==> src/rtl/rr_hold_arbiter.sv <==
// rr_hold_arbiter: round-robin arbiter with grant hold, owner release and hold-limit timeout
module rr_hold_arbiter #(
  parameter int N = 4,
  parameter int MAX_HOLD = 8,
  localparam int IW = $clog2(N)
) (
  input  logic          clk,
  input  logic          rst,
  input  logic [N-1:0]  req,
  input  logic [N-1:0]  done,
  output logic [N-1:0]  grant,
  output logic          grant_valid,
  output logic [IW-1:0] grant_id
);
  typedef enum logic {IDLE, BUSY} state_t;
  state_t state, nxt_state;
  logic [IW-1:0] owner, nxt_owner, ptr, nxt_ptr, win;
  logic [7:0] hold_cnt, nxt_cnt;
  logic [N-1:0] others;
  logic rel, take, keep;
  // lowest set bit of req rotated right by p, mapped back to an absolute index
  function automatic logic [IW-1:0] pick(input logic [N-1:0] r, input logic [IW-1:0] p);
    logic [N-1:0] rot;
    logic [IW:0] s;
    rot = N'({r, r} >> p);
    s = '0;
    for (int i = N - 1; i >= 0; i--) if (rot[i]) s = (IW + 1)'(i);
    s = s + {1'b0, p};
    return (s >= (IW + 1)'(N)) ? IW'(s - (IW + 1)'(N)) : s[IW-1:0];
  endfunction
  function automatic logic [IW-1:0] inc(input logic [IW-1:0] p);
    return (p == IW'(N - 1)) ? '0 : p + IW'(1);
  endfunction
  always_ff @(posedge clk) begin
    if (rst) begin
      state <= IDLE;
      owner <= '0;
      ptr <= '0;
      hold_cnt <= '0;
    end else begin
      state <= nxt_state;
      owner <= nxt_owner;
      ptr <= nxt_ptr;
      hold_cnt <= nxt_cnt;
    end
  end
  // masking the owner on handoff makes a timed-out owner yield to any waiter
  always_comb begin
    others = req & ~(N'(1) << owner);
    rel = done[owner] | ~req[owner] | (hold_cnt == 8'(MAX_HOLD));
    win = pick(state == BUSY ? others : req, ptr);
    take = (state == BUSY) ? rel & (|others) : |req;
    keep = (state == BUSY) & rel & ~(|others) & req[owner];
    nxt_state = (take | keep | ((state == BUSY) & ~rel)) ? BUSY : IDLE;
    nxt_owner = take ? win : (nxt_state == BUSY ? owner : '0);
    nxt_cnt = (take | keep) ? 8'd1 : (nxt_state == BUSY ? (hold_cnt < 8'(MAX_HOLD) ? hold_cnt + 8'd1 : hold_cnt) : 8'd0);
    nxt_ptr = take ? inc(win) : (keep ? inc(owner) : ptr);
  end
  always_comb begin
    grant = (state == BUSY) ? N'(1) << owner : '0;
    grant_valid = state == BUSY;
    grant_id = (state == BUSY) ? owner : '0;
  end
endmodule
==> config.mk <==
export PLATFORM = ihp-sg13g2
export DESIGN_NAME = rr_hold_arbiter
export DESIGN_NICKNAME = d
export VERILOG_FILES = /design/src/rtl/rr_hold_arbiter.sv
export SDC_FILE = /design/constraint.sdc
export NUM_CORES = 1
export LEC_CHECK = 0
export BUFFER_PORTS_ARGS = -buffer_cell sg13g2_buf_2
export CAP_MARGIN = 20
export CORE_MARGIN = 22
export CORE_UTILIZATION = 45
export CTS_BUF_LIST = sg13g2_buf_8 sg13g2_buf_16
export CTS_CLUSTER_DIAMETER = 50
export CTS_CLUSTER_SIZE = 6
export DETAILED_ROUTE_END_ITERATION = 8
export PLACE_DENSITY_LB_ADDON = 0.25
export SLEW_MARGIN = 20
export SYNTH_ARGS = -nofsm -noshare
export SYNTH_HDL_FRONTEND = slang
export SYNTH_SLANG_ARGS = --single-unit
export TNS_END_PERCENT = 1
==> constraint.sdc <==
create_clock -name clk -period 1.6 [get_ports clk]
set_clock_uncertainty 0.15 [all_clocks]
set_input_delay 0.08 -clock clk [delete_from_list [all_inputs] [get_ports clk]]
set_output_delay 0.08 -clock clk [all_outputs]
set_load 0.05 [all_outputs]
### After elaboration in Yosys (flattened, before gate mapping)

Index checks and enable logic that the tools add are counted.

| word-level totals | value |
|---|---|
| logic and storage cells | 62 |
| flip-flop bits (word level) | 13 |
| input bits | 10 |
| output and inout port bits | 7 |

| operators by class | value |
|---|---|
| bitwise operators | 15 |
| add/subtract/negate cells | 5 |
| shift-type cells | 2 |
| $lt $le $gt $ge | 3 |
| mux-type cells | 23 |
| equal/unequal tests | 5 |
| reduce and logical (&&, ||, !) cells | 4 |

Operators by type and width:

| cell | number |
|---|---|
| two-way mux 2 bit | 12 |
| adder 8 x 1 -> 8 bit (second input constant) | 1 |
| == test 8 x 4 -> 1 bit (second input constant) | 1 |
| less-than comparator 8 x 4 -> 1 bit (second input constant) | 1 |
| two-way mux 4 bit | 2 |
| OR reduction 4 bit | 2 |
| right shift 8 x 2 -> 4 bit | 1 |
| two-way mux 1 bit | 7 |
| bitwise AND 1 bit | 5 |
| adder 2 x 1 -> 2 bit (second input constant) | 2 |
| bitwise AND 4 bit | 1 |
| binary-select mux 1 bit (select 2 bit) | 2 |
| == test 2 bit (second input constant) | 2 |
| NOT 1 bit | 4 |
| NOT 4 bit | 1 |
| OR 1 bit | 4 |
| left shift 1 x 2 -> 4 bit (first input constant) | 1 |
| adder 2 x 2 -> 3 bit | 1 |
| greater-or-equal comparator 3 bit (second input constant) | 1 |
| less-than comparator 2 x 3 -> 1 bit (second input constant) | 1 |
| inequality test 3 x 1 -> 1 bit (second input constant) | 1 |
| OR reduction 3 bit | 1 |
| inequality test 2 x 1 -> 1 bit (second input constant) | 1 |
| nonzero test 2 bit | 1 |
| subtractor 2 x 1 -> 2 bit (second input constant) | 1 |

### Longest topological paths before layout

Gate-level depths: netlist of run 1.

| depth | value |
|---|---|
| depth in word-level cells | 15 |
| gate-level depth with buffers | 8 |
| depth with buffers taken out | 6 |

### Least setup slack after synthesis of run 1

No wires, ideal clock.

| path | value |
|---|---|
| path kind | reg2reg |
| start point | register state, in the netlist grant_valid |
| end point | register owner[1] |
| cell stages (with the launch flop) | 8 |
| arrival time | 1,178 ps |
| setup slack | 149 ps |
| path buffers | 1 |
| required time | 1,327 ps |
| period minus slack after synthesis | 1,451 ps |
| cell sequence | dfrbpq_1 > buf_2 > nand3b_1 > and2_1 > nor3_1 > nor3_1 > or3_2 > a21oi_1 |

| between the ends | value |
|---|---|
| cells in the longest elaborated chain, start to end | 10 |
| elaborated cells between the ends (all ways) | 20 |
| classes of those cells | add/sub: 2; order compare: 1; eq/ne: 1; shift: 1; mux: 9; bitwise: 6 |

RTL lines:

| element | line | source |
|---|---|---|
| start, declared | 16 | `state_t state, nxt_state;` |
| start signal, assigned | 41 | `state <= nxt_state;` |
| two-way mux 4 bit | 51 | `win = pick(state == BUSY ? others : req, ptr);` |
| right shift 8 x 2 -> 4 bit | 25 | `rot = N'({r, r} >> p);` |
| two-way mux 2 bit (4 in series) | 27 | `for (int i = N - 1; i >= 0; i--) if (rot[i]) s = (IW + 1)'(i);` |
| adder 2 x 2 -> 3 bit | 28 | `s = s + {1'b0, p};` |
| greater-or-equal comparator 3 bit or subtractor 2 x 1 -> 2 bit (tied branches) | 29 | `return (s >= (IW + 1)'(N)) ? IW'(s - (IW + 1)'(N)) : s[IW-1:0];` |
| two-way mux 2 bit | 29 |  |
| two-way mux 2 bit | 55 | `nxt_owner = take ? win : (nxt_state == BUSY ? owner : '0);` |
| end signal, assigned | 42 | `owner <= nxt_owner;` |
| end, declared | 17 | `logic [IW-1:0] owner, nxt_owner, ptr, nxt_ptr, win;` |

Parallel ways exist; a longest one is shown, timed or not.
A chain may end at the register's enable or synchronous reset.

### Worst setup path in the final report of run 1

| path | value |
|---|---|
| start point | register owner[0] |
| end point | register ptr[0] |

| between the ends | value |
|---|---|
| cells in the longest elaborated chain, start to end | 15 |
| elaborated cells between the ends (all ways) | 36 |
| classes of those cells | add/sub: 4; order compare: 1; eq/ne: 2; shift: 2; mux: 15; bitwise: 10; reduce/logical: 2 |

RTL lines:

| element | line | source |
|---|---|---|
| left shift 1 x 2 -> 4 bit | 49 | `others = req & ~(N'(1) << owner);` |
| NOT 4 bit | 49 |  |
| bitwise AND 4 bit | 49 |  |
| two-way mux 4 bit | 51 |  |
| right shift 8 x 2 -> 4 bit | 25 |  |
| two-way mux 2 bit (4 in series) | 27 |  |
| adder 2 x 2 -> 3 bit | 28 |  |
| greater-or-equal comparator 3 bit or subtractor 2 x 1 -> 2 bit (tied branches) | 29 |  |
| two-way mux 2 bit | 29 |  |
| adder 2 x 1 -> 2 bit or == test 2 bit (tied branches) | 32 | `return (p == IW'(N - 1)) ? '0 : p + IW'(1);` |
| two-way mux 2 bit | 32 |  |
| two-way mux 2 bit | 57 | `nxt_ptr = take ? inc(win) : (keep ? inc(owner) : ptr);` |
| end signal, assigned | 43 | `ptr <= nxt_ptr;` |
| end, declared | 17 |  |

Parallel ways exist; a longest one is shown, timed or not. The select of a mux whose other input is x is not followed.

==> metrics, run 1 <==
Logic pwr share=0.238; CTS Sinks=13; Top-Level Pins=17; critical path endpoint category=register; initial antenna violation count=0; Syn-to-layout area delta=18.0%; proportion of layout cells with a drive suffix above 1=0.145; wire length per cell=just under 20 µm; post-CTS setup buffers=0; Syn. warnings=1; fraction of the mapped netlist area in simple logic gates=0.297; total CTS buffers=3; Seq pwr share=0.524; Tightest Hold Check Type=input pin to register; detailed placement HPWL=about 2700 µm; power share of the clock group=0.238; n_diodes=0; CTS Root Cell=buf_8; max-fanout violation count=0; outcome=completed; Final Setup Violations=0; WS Path Type=register to register; PortBufs=16; post-synthesis compound-gate area fraction=0.172; H-tree levels=1; Synth Cell Area=1830 µm²; XOR/XNOR share of the synthesized area=0.0398; 1st-iter DRT viols=30; mux cell area share after synthesis=0.0616; Syn Inst Count=around 130; Yosys cell types=31; final wirelength=about 3300 µm; Sw Share=0.241; Placed Area=2060 µm²; gr usage total=0.0413; main combinational cell family by area after synthesis=simple AND/OR/NAND/NOR gates; row count=16; Final Wtd Congestion=0.460; WP data required=1.44 ns; worst-path fanout max=8; largest net degree at the start of global routing=9; Clock Tree Buf Depth=2; Internal Power=about 700 µW; WL Metal2=1730 µm; Nets=around 180; #FFs+latches synth=13; Synth Area per Inst=around 14 µm²; Rel. slew slack=0.892; GRT overflow=0; Fin. Hold Viols=0; RSZ-0062 raised after global routing=false; Fmax=675 MHz; max-slew violations=0; Power Density=428 nW/µm²; Leakage=0.115 µW; max-cap viol count=0; VDD IR-drop max=roughly 3800 µV; sequential area share after synthesis=0.349; Initial Utilization=0.476; Period minus WS final=around 1.5 ns; design area=2150 µm²; die width=around 110 µm; switching power=roughly 220 µW; die height=108 µm; Vias=971; Tapcells=0; Final period util=0.927; WP data arrival=between 1 and 1.5 ns; remaining antenna violation count=0; CTS tree=done; crit path cell chain=buf_1, nor2_1, a21oi_2, buf_1, a21oi_1, o21ai_1, nand3b_1, a221oi_1; Clk pin slew, worst setup/hold paths=approximately 0.030 ns; TNS Setup=0 ns; first-pass GRT wire length=approximately 5300 µm; fillers=approximately 220; vias per cell=around 5.9; Slowest-stage cell, CP=dfrbpq_1; CP Launch Type=register; Worst-Skew Late Latency=about 0.13 ns; Metal4 WL=about 22 µm; TritonRoute pass-1 iters=4; Worst Tran Pin Value=between 0.2 and 0.3 ns; residual DRC count=0; Core Area=3830 µm²; Crit path largest cell delay=around 0.27 ns; vias in the first global route=987; pre-CTS setup slack=about 0.14 ns; Final WS setup=approximately 0.12 ns; full die area=about 12000 µm²; DR WL Metal3=approximately 1500 µm; most used cell, CP=buf_1
state kept, by name, summed over array words and instances (netlist names):
signal,count
owner,2
ptr,2
grant_valid,1
hold_cnt,8
cell usage after synthesis:
| master | count | area [µm²] |
|---|---|---|
| nand2b_1 | 1 | 9.07 |
| buf_4 | 2 | 29.0 |
| a22oi_1 | 4 | 43.4 |
| o21ai_1 | 6 | 54.4 |
| nand2_1 | 11 | 79.8 |
| or4_1 | 2 | 29.0 |
| buf_8 | 1 | 23.6 |
| or2_1 | 1 | 9.07 |
| a21oi_1 | 10 | 90.7 |
| dfrbpq_1 | 13 | 637 |
| nor4_2 | 1 | 21.8 |
| nand3_1 | 7 | 63.5 |
| mux2_1 | 2 | 36.3 |
| nor2b_1 | 1 | 9.07 |
| a21oi_2 | 2 | 29.0 |
| nand4_1 | 2 | 21.8 |
| a221oi_1 | 4 | 58.1 |
| nor3_2 | 1 | 16.3 |
| or3_2 | 1 | 14.5 |
| buf_2 | 1 | 9.07 |
| mux4_1 | 2 | 76.2 |
| nand3b_1 | 3 | 38.1 |
| nor2_1 | 6 | 43.5 |
| xnor2_1 | 5 | 72.6 |
| buf_1 | 1 | 7.26 |
| nor3_1 | 5 | 45.4 |
| and4_1 | 1 | 14.5 |
| a21o_1 | 3 | 38.1 |
| tiehi | 1 | 7.26 |
| and2_1 | 14 | 127 |
| inv_1 | 13 | 70.8 |
cell families (layout without fill, tap and decap cells):
family                 Yosys count  in the layout
AO/OA/AOI/OAI                   29             29
XOR/XNOR                         5              5
buffers and inverters           18             44
flip-flops                      13             13
multiplexers                     4              4
other                            1             13
AND/OR/NAND/NOR                 57             57
metrics by stage:
step / cells / total power (µW) / utilization / hold WS [ns]
after detailed placement: 160 / 701 / 0.538 / 0.0879
after global placement: 160 / 698 / 0.538 / 0.0877
after global routing: 165 / 962 / 0.562 / 0.118
final: 165 / 921 / 0.562 / 0.102
after floorplan: 139 / 655 / - / -0.0201
after CTS: 165 / 926 / 0.562 / 0.102
critical path: cells and delay by family, from the launching register on:
| kind | cells | cell delay, ns |
|---|---|---|
| AOI/OAI and AO/OA | 4 | 0.42 |
| buffers and inverters | 2 | 0.31 |
| DFF | 1 | 0.27 |
| and+or+nand+nor | 2 | 0.20 |
placed cells by master, fill, tap and decap left out, types with 2 or more instances in the layout:
cell      netlist  routed
dfrbpq_1       13      13
buf_2           1      16
and2_1         14      14
a21oi_1        10      10
nand4_1         2       2
tiehi           1      13
a21o_1          3       3
a21oi_2         2       2
nor2_1          6       6
inv_1          13      14
buf_1           1      10
mux4_1          2       2
nand3b_1        3       3
nand3_1         7       7
nor3_1          5       5
nand2_1        11      11
o21ai_1         6       6
a22oi_1         4       4
or4_1           2       2
xnor2_1         5       5
mux2_1          2       2
buf_8           1       3
a221oi_1        4       4
layer usage:
metal   part of all wire  vias to the layer above  GRT usage
Metal5                 0                        -          0
Metal4            0.0067                        0          0
Metal3              0.47                        9     0.0660
Metal2              0.53                      441      0.104
Metal1                 -                      521          -
power groups by stage:
stage	registers, µW	logic (µW)	clock network [µW]
global route	484	238	240
detailed placement	486	215	0
global placement	485	212	0
floorplan	483	172	0
finish	483	219	220
CTS	482	218	226
final cells by class:
cell class / count / area [µm²] / share of cell area
clock buffers: 3 / 70.8 / 0.0329
clock inverters: 1 / 5.44 / 0.00253
inverters: 13 / 70.8 / 0.0329
multi-input cells: 95 / 1040 / 0.484
flip-flops and latches: 13 / 637 / 0.296
tie cells: 13 / 94.3 / 0.0438
repair buffers: 27 / 234 / 0.109
worst paths after layout:
kind	from	to	slack, ns	cells after the start
setup / recovery	owner[0]$_SDFFE_PP0P_	ptr[0]$_SDFFE_PP0P_	0.12	8
hold / removal	req[2]	grant_valid$_SDFF_PP0_	0.10	3
setup reg to reg	owner[0]$_SDFFE_PP0P_	ptr[0]$_SDFFE_PP0P_	0.12	8
hold reg to reg	hold_cnt[7]$_SDFFE_PP0N_	hold_cnt[7]$_SDFFE_PP0N_	0.13	1
repair_timing:
item	in CTS	in global routing
hold buffers	1	0
resized for setup	0	0
setup endpoints to repair	0	0
endpoints found under the hold margin	4	0
No activity file was read; power rests on OpenSTA's default activity.
==> run 2: changes to the inputs <==
--- a/config.mk
+++ b/config.mk
@@ -9,7 +9,6 @@
 export CAP_MARGIN = 20
 export CORE_MARGIN = 22
 export CORE_UTILIZATION = 45
-export CTS_BUF_LIST = sg13g2_buf_8 sg13g2_buf_16
 export CTS_CLUSTER_DIAMETER = 50
 export CTS_CLUSTER_SIZE = 6
 export DETAILED_ROUTE_END_ITERATION = 8
@@ -18,4 +17,3 @@
 export SYNTH_ARGS = -nofsm -noshare
 export SYNTH_HDL_FRONTEND = slang
 export SYNTH_SLANG_ARGS = --single-unit
-export TNS_END_PERCENT = 1
==> constraint.sdc (replaced) <==
create_clock -name clk -period 1.35 [get_ports clk]
set_clock_uncertainty 0.15 [all_clocks]
set_input_delay 0.0675 -clock clk [delete_from_list [all_inputs] [get_ports clk]]
set_output_delay 0.0675 -clock clk [all_outputs]
set_load 0.05 [all_outputs]
==> run 2 against run 1 <==
Effect of this change: the run now ends with setup timing unresolved; flip-flop and latch count unchanged; core utilization up 5.6 points; sequential power up 17%; first-iteration DRC count up 43%; die area unchanged.
==> metrics, run 2 (synthesis results as in run 1) <==
outcome=finished, violations left (was completed); failing checks=setup timing; RSZ-0062 raised after global routing=true (was false); Seq pwr share=0.553 (was 0.524); vias per cell=5.71 (was 5.88); final wirelength=3750 µm (was 3280 µm); Initial Utilization=0.476 (unchanged); tightest hold margin=0.0366 ns (was 0.102 ns); Logic pwr share=0.319 (was 0.238); Nets=198 (was 176); Rel. slew slack=0.902 (was 0.892); Vias=1067 (was 971); WS Path Type=register to register (unchanged); Final WS setup=-0.0568 ns (was 0.118 ns); critical path endpoint category=register (unchanged); pre-CTS setup slack=-0.0631 ns (was 0.136 ns); commonest non-fill, non-tap cell in the layout=buf_2 (unchanged); Clock Tree Buf Depth=2 (unchanged); worst-path fanout max=8 (unchanged); Tapcells=0 (unchanged); wire length per cell=20.1 µm (was 19.8 µm); DR WL Metal3=1740 µm (was 1520 µm); GRT overflow=0 (unchanged); WL Metal2=1900 µm (was 1730 µm); Leakage=0.105 µW (was 0.115 µW); Crit path largest cell delay=0.21 ns (was 0.27 ns); Period minus WS final=1.41 ns (was 1.48 ns); Regs by FF count=hold_cnt x8, owner x2, ptr x2 (unchanged); CTS Sinks=13 (unchanged); CP Launch Type=register (unchanged); CTS tree=done (unchanged); max-cap viol count=0 (unchanged); number of flip-flops in the largest register=8 (unchanged); Final Setup Violations=5 (was 0); 1st-iter DRT viols=43 (was 30); die width=108 µm (unchanged); vias in the first global route=1114 (was 987); H-tree levels=1 (unchanged); Fmax=711 MHz (was 675 MHz); die height=108 µm (unchanged); Syn-to-layout area delta=29.7% (was 18.0%); Top-Level Pins=17 (unchanged); PortBufs=16 (unchanged); Internal Power=748 µW (was 699 µW); Power Density=432 nW/µm² (was 428 nW/µm²); VDD IR-drop max=2770 µV (was 3780 µV); full die area=11600 µm² (unchanged); switching power=274 µW (was 222 µW); WP data required=1.26 ns (was 1.44 ns); largest net degree at the start of global routing=9 (unchanged); CTS Root Cell=buf_2 (was buf_8); Worst Tran Pin Value=0.245 ns (was 0.271 ns); remaining antenna violation count=0 (unchanged); Fin. Hold Viols=0 (unchanged); Worst-Skew Late Latency=0.18 ns (was 0.13 ns); Final Wtd Congestion=0.460 (about the same); WP data arrival=1.32 ns (about the same); kind of cell adding the most delay to the critical path=simple AND/OR/NAND/NOR gates (was compound AO/OA/AOI/OAI gates); power share of the clock group=0.129 (was 0.238); n_diodes=0 (unchanged); CP bufs+invs=3 (was 2); TritonRoute pass-1 iters=4 (unchanged); initial antenna violation count=0 (unchanged); row count=16 (unchanged); most frequent cells in the layout=buf_2 (24), buf_1 (23), inv_1 (13), tiehi (13), and2_1 (12) (was buf_2 (16), and2_1 (14), inv_1 (14)); Final period util=1.04 (was 0.927); max-slew violations=0 (unchanged); Finished Core Util=0.618 (was 0.562); Slowest-stage cell, CP=dfrbpq_2 (was dfrbpq_1); max-fanout violation count=0 (unchanged); first-pass GRT wire length=6440 µm (was 5270 µm); Largest Register=hold_cnt (unchanged); Core Area=3830 µm² (unchanged); Sw Share=0.268 (was 0.241); proportion of layout cells with a drive suffix above 1=0.241 (was 0.145); total CTS buffers=3 (unchanged); Clk pin slew, worst setup/hold paths=0.08 ns (was 0.03 ns); Metal4 WL=115 µm (was 22 µm); detailed placement HPWL=2910 µm (was 2700 µm); overall power=1020 µW (was 921 µW); Tightest Hold Check Type=input pin to register (unchanged); residual DRC count=0 (unchanged); gr usage total=0.0500 (was 0.0413); crit path cell chain=buf_8, nand3b_1, buf_1, buf_1, nand2_1, nor3_1, nor3_1, or3_2, a21oi_1 (was buf_1, nor2_1, a21oi_2, buf_1, a21oi_1, o21ai_1, nand3b_1, a221oi_1)
## run 2: what timing repair did
action                                  4_1_cts  5_1_grt
hold buffers                                  1        0
endpoints found under the setup margin        5       13
hold endpoints to repair                      6        0
pin swaps                                    12        4
setup buffers                                12        2
gates resized for setup                      10        7
## run 2: path summary, 6_finish.rpt
path,from,end,slack (ns),depth (start not counted)
hold / removal,req[2],grant_valid$_SDFF_PP0_,0.04,3
setup / recovery,owner[0]$_SDFFE_PP0P_,owner[1]$_SDFFE_PP0P_,-0.06,9
setup reg to reg,owner[0]$_SDFFE_PP0P_,owner[1]$_SDFFE_PP0P_,-0.06,9
hold reg to reg,hold_cnt[4]$_SDFFE_PP0N_,hold_cnt[4]$_SDFFE_PP0N_,0.15,1
## run 2: worst min-delay path: cells and delay by family
kind                   cells  cell delay, ns
buffers and inverters      2            0.17
AOI/OAI and AO/OA          1            0.09
## run 2: power by group through the flow
stage / logic, µW / clock network [µW] / registers (µW)
after floorplan: 205 / 0 / 573
after global placement: 275 / 0 / 573
after detailed placement: 285 / 0 / 573
after CTS: 315 / 136 / 564
after global routing: 357 / 149 / 565
final: 326 / 132 / 565
## run 2: stage by stage
stage               TNS (ns)  cell area [µm²]  cells
CTS                  -0.0788             2340    186
global placement     -0.0194             2160    171
floorplan                  0             1920    139
finish                -0.200             2370    187
detailed placement    -0.180             2160    171
global route          -0.614             2370    187
## run 2: per-layer routing
layer | GRT usage | part of all wire | vias to the layer above
Metal1 | - | - | 569
Metal2 | 0.129 | 0.51 | 471
Metal3 | 0.0780 | 0.46 | 27
Metal4 | 0 | 0.031 | 0
Metal5 | 0 | 0 | -
## run 2: cell type report
cell class                 instances  area, µm²
tie                               13       94.3
clock buffer                       3       27.2
sequential                        13        642
fill                             211       1460
multi-input combinational         95       1070
inverter                          13       72.6
clock inverter                     1       5.44
timing repair buffer              49        459
==> run 3: changes to the inputs <==
--- a/config.mk
+++ b/config.mk
@@ -13,6 +13,7 @@
 export CTS_CLUSTER_SIZE = 6
 export DETAILED_ROUTE_END_ITERATION = 8
 export PLACE_DENSITY_LB_ADDON = 0.25
+export REMOVE_ABC_BUFFERS = 1
 export SLEW_MARGIN = 20
 export SYNTH_ARGS = -nofsm -noshare
 export SYNTH_HDL_FRONTEND = slang
==> run 3 against run 2 <==
Effect of this change: the run still ends with setup timing unresolved; register-to-register slack is essentially flat; first-iteration DRC count grew to 2.6 times the previous value; count of clock-buffer cells in the layout is the same; critical endpoint unchanged; largest cell class unchanged; largest power group unchanged.
==> metrics, run 3 (synthesis results as in run 1) <==
Fin. Hold Viols=0 (unchanged); proportion of layout cells with a drive suffix above 1=0.182 (was 0.241); PortBufs=16 (unchanged); first-pass GRT wire length=6360 µm (was 6440 µm); Fmax=717 MHz (was 711 MHz); overall power=998 µW (was 1020 µW); Final Setup Violations=5 (unchanged); CP Launch Type=register (unchanged); Syn-to-layout area delta=28.6% (was 29.7%); initial antenna violation count=0 (unchanged); Nets=203 (was 198); most frequent cells in the layout=buf_1 (33), buf_2 (22), and2_1 (14) (was buf_2 (24), buf_1 (23), inv_1 (13), tiehi (13), and2_1 (12)); detailed placement HPWL=3110 µm (was 2910 µm); Final Wtd Congestion=0.485 (was 0.460); max-cap viol count=0 (unchanged); H-tree levels=1 (unchanged); vias per cell=5.71 (about the same); Regs by FF count=hold_cnt x8, owner x2, ptr x2 (unchanged); TritonRoute pass-1 iters=4 (unchanged); WP data arrival=1.29 ns (was 1.32 ns); remaining antenna violation count=0 (unchanged); Seq pwr share=0.569 (was 0.553); non-filler cells, final=192 (was 187); CTS Sinks=13 (unchanged); Finished Core Util=0.613 (was 0.618); Tapcells=0 (unchanged); total CTS buffers=3 (unchanged); Tightest Hold Check Type=input pin to register (unchanged); Clk pin slew, worst setup/hold paths=0.08 ns (about the same); final wirelength=3870 µm (was 3750 µm); TNS Setup=-0.204 ns (was -0.200 ns); critical path endpoint category=register (unchanged); Core Area=3830 µm² (unchanged); number of flip-flops in the largest register=8 (unchanged); max-slew violations=0 (unchanged); Rel. slew slack=0.901 (was 0.902); Largest Register=hold_cnt (unchanged); residual DRC count=0 (unchanged); commonest non-fill, non-tap cell in the layout=buf_1 (was buf_2); tightest hold margin=0.0504 ns (was 0.0366 ns); max-fanout violation count=0 (unchanged); Worst-Skew Late Latency=0.18 ns (about the same); CTS Root Cell=buf_2 (unchanged); Worst Tran Pin Value=0.249 ns (was 0.245 ns); RSZ-0062 raised after global routing=true (unchanged); Top-Level Pins=17 (unchanged); Vias=1096 (was 1067); vias in the first global route=1090 (was 1114); multi-input logic area=1050 µm² (was 1070 µm²); CTS tree=done (unchanged); 1st-iter DRT viols=111 (was 43); outcome=finished, violations left (unchanged); power share of the clock group=0.127 (was 0.129); n_diodes=0 (unchanged); Final WS setup=-0.0442 ns (was -0.0568 ns); Final period util=1.03 (was 1.04); Register Area=642 µm² (unchanged); switching power=264 µW (was 274 µW); Clock Tree Buf Depth=2 (unchanged); WS Path Type=register to register (unchanged); VDD IR-drop max=2330 µV (was 2770 µV); Sw Share=0.265 (was 0.268); fillers=216 (was 211); die height=108 µm (unchanged); Internal Power=733 µW (was 748 µW); GRT overflow=0 (unchanged); Initial Utilization=0.476 (unchanged); row count=16 (unchanged); die width=108 µm (unchanged); full die area=11600 µm² (unchanged); wire length per cell=20.1 µm (about the same); DP Cell Count=182 (was 171); gr usage total=0.0496 (was 0.0500); WP data required=1.25 ns (was 1.26 ns); failing checks=setup timing (unchanged); Leakage=0.104 µW (was 0.105 µW); Logic pwr share=0.304 (was 0.319); worst-path fanout max=8 (unchanged); Power Density=425 nW/µm² (was 432 nW/µm²); Period minus WS final=1.39 ns (was 1.41 ns); largest net degree at the start of global routing=9 (unchanged)
## run 3: per-stage QoR
| stage | area (µm²) | worst slack, ns |
|---|---|---|
| 6_report | 2350 | -0.0442 |
| 4_1_cts | 2340 | -0.0340 |
| 2_1_floorplan | 1840 | -0.0830 |
| 3_5_place_dp | 2230 | -0.0890 |
| 5_1_grt | 2350 | -0.148 |
| 3_3_place_gp | 2230 | -0.0360 |
## run 3: final timing paths
kind                            start                       end  slack [ns]  depth (start not counted)
max             owner[0]$_SDFFE_PP0P_     owner[1]$_SDFFE_PP0P_       -0.04                          8
min                            req[2]    grant_valid$_SDFF_PP0_        0.05                          3
max reg2reg     owner[0]$_SDFFE_PP0P_     owner[1]$_SDFFE_PP0P_       -0.04                          8
min reg2reg  hold_cnt[7]$_SDFFE_PP0N_  hold_cnt[7]$_SDFFE_PP0N_        0.15                          1
## run 3: worst max-delay path: stages, from the launching register on
cell and delay, ns:
dfrbpq_2 0.26, nand3b_1 0.12, buf_1 0.10, buf_1 0.07, nand2_1 0.07, nor3_1 0.15
nor3_1 0.08, or3_2 0.18, a21oi_1 0.07
## run 3: timing repair
action,4_1_cts,5_1_grt
setup buffers,5,1
gates resized for setup,7,2
pin swaps,7,18
hold buffers,1,0
hold endpoints to repair,6,0
setup endpoints to repair,6,12
## run 3: area by class of cell
cell class	count	area share
multi-input cells	95	0.449
flip-flops and latches	13	0.274
repair buffers	54	0.192
tie cells	13	0.0402
inverters	13	0.0309
clock buffers	3	0.0116
clock inverters	1	0.00232
## run 3: layer usage
layer / wire (µm) / global-route usage / vias to the layer above
Metal1: - / - / 571
Metal2: 2310 / 0.148 / 487
Metal5: 0 / 0 / -
Metal4: 188 / 0.000870 / 0
Metal3: 1370 / 0.0615 / 38
## run 3: power groups by stage
stage          combinational [µW]  clock, µW  sequential (µW)
6_report                      304        127              568
5_1_grt                       331        150              568
4_1_cts                       296        131              567
3_5_place_dp                  279          0              576
3_3_place_gp                  271          0              575
2_1_floorplan                 176          0              582
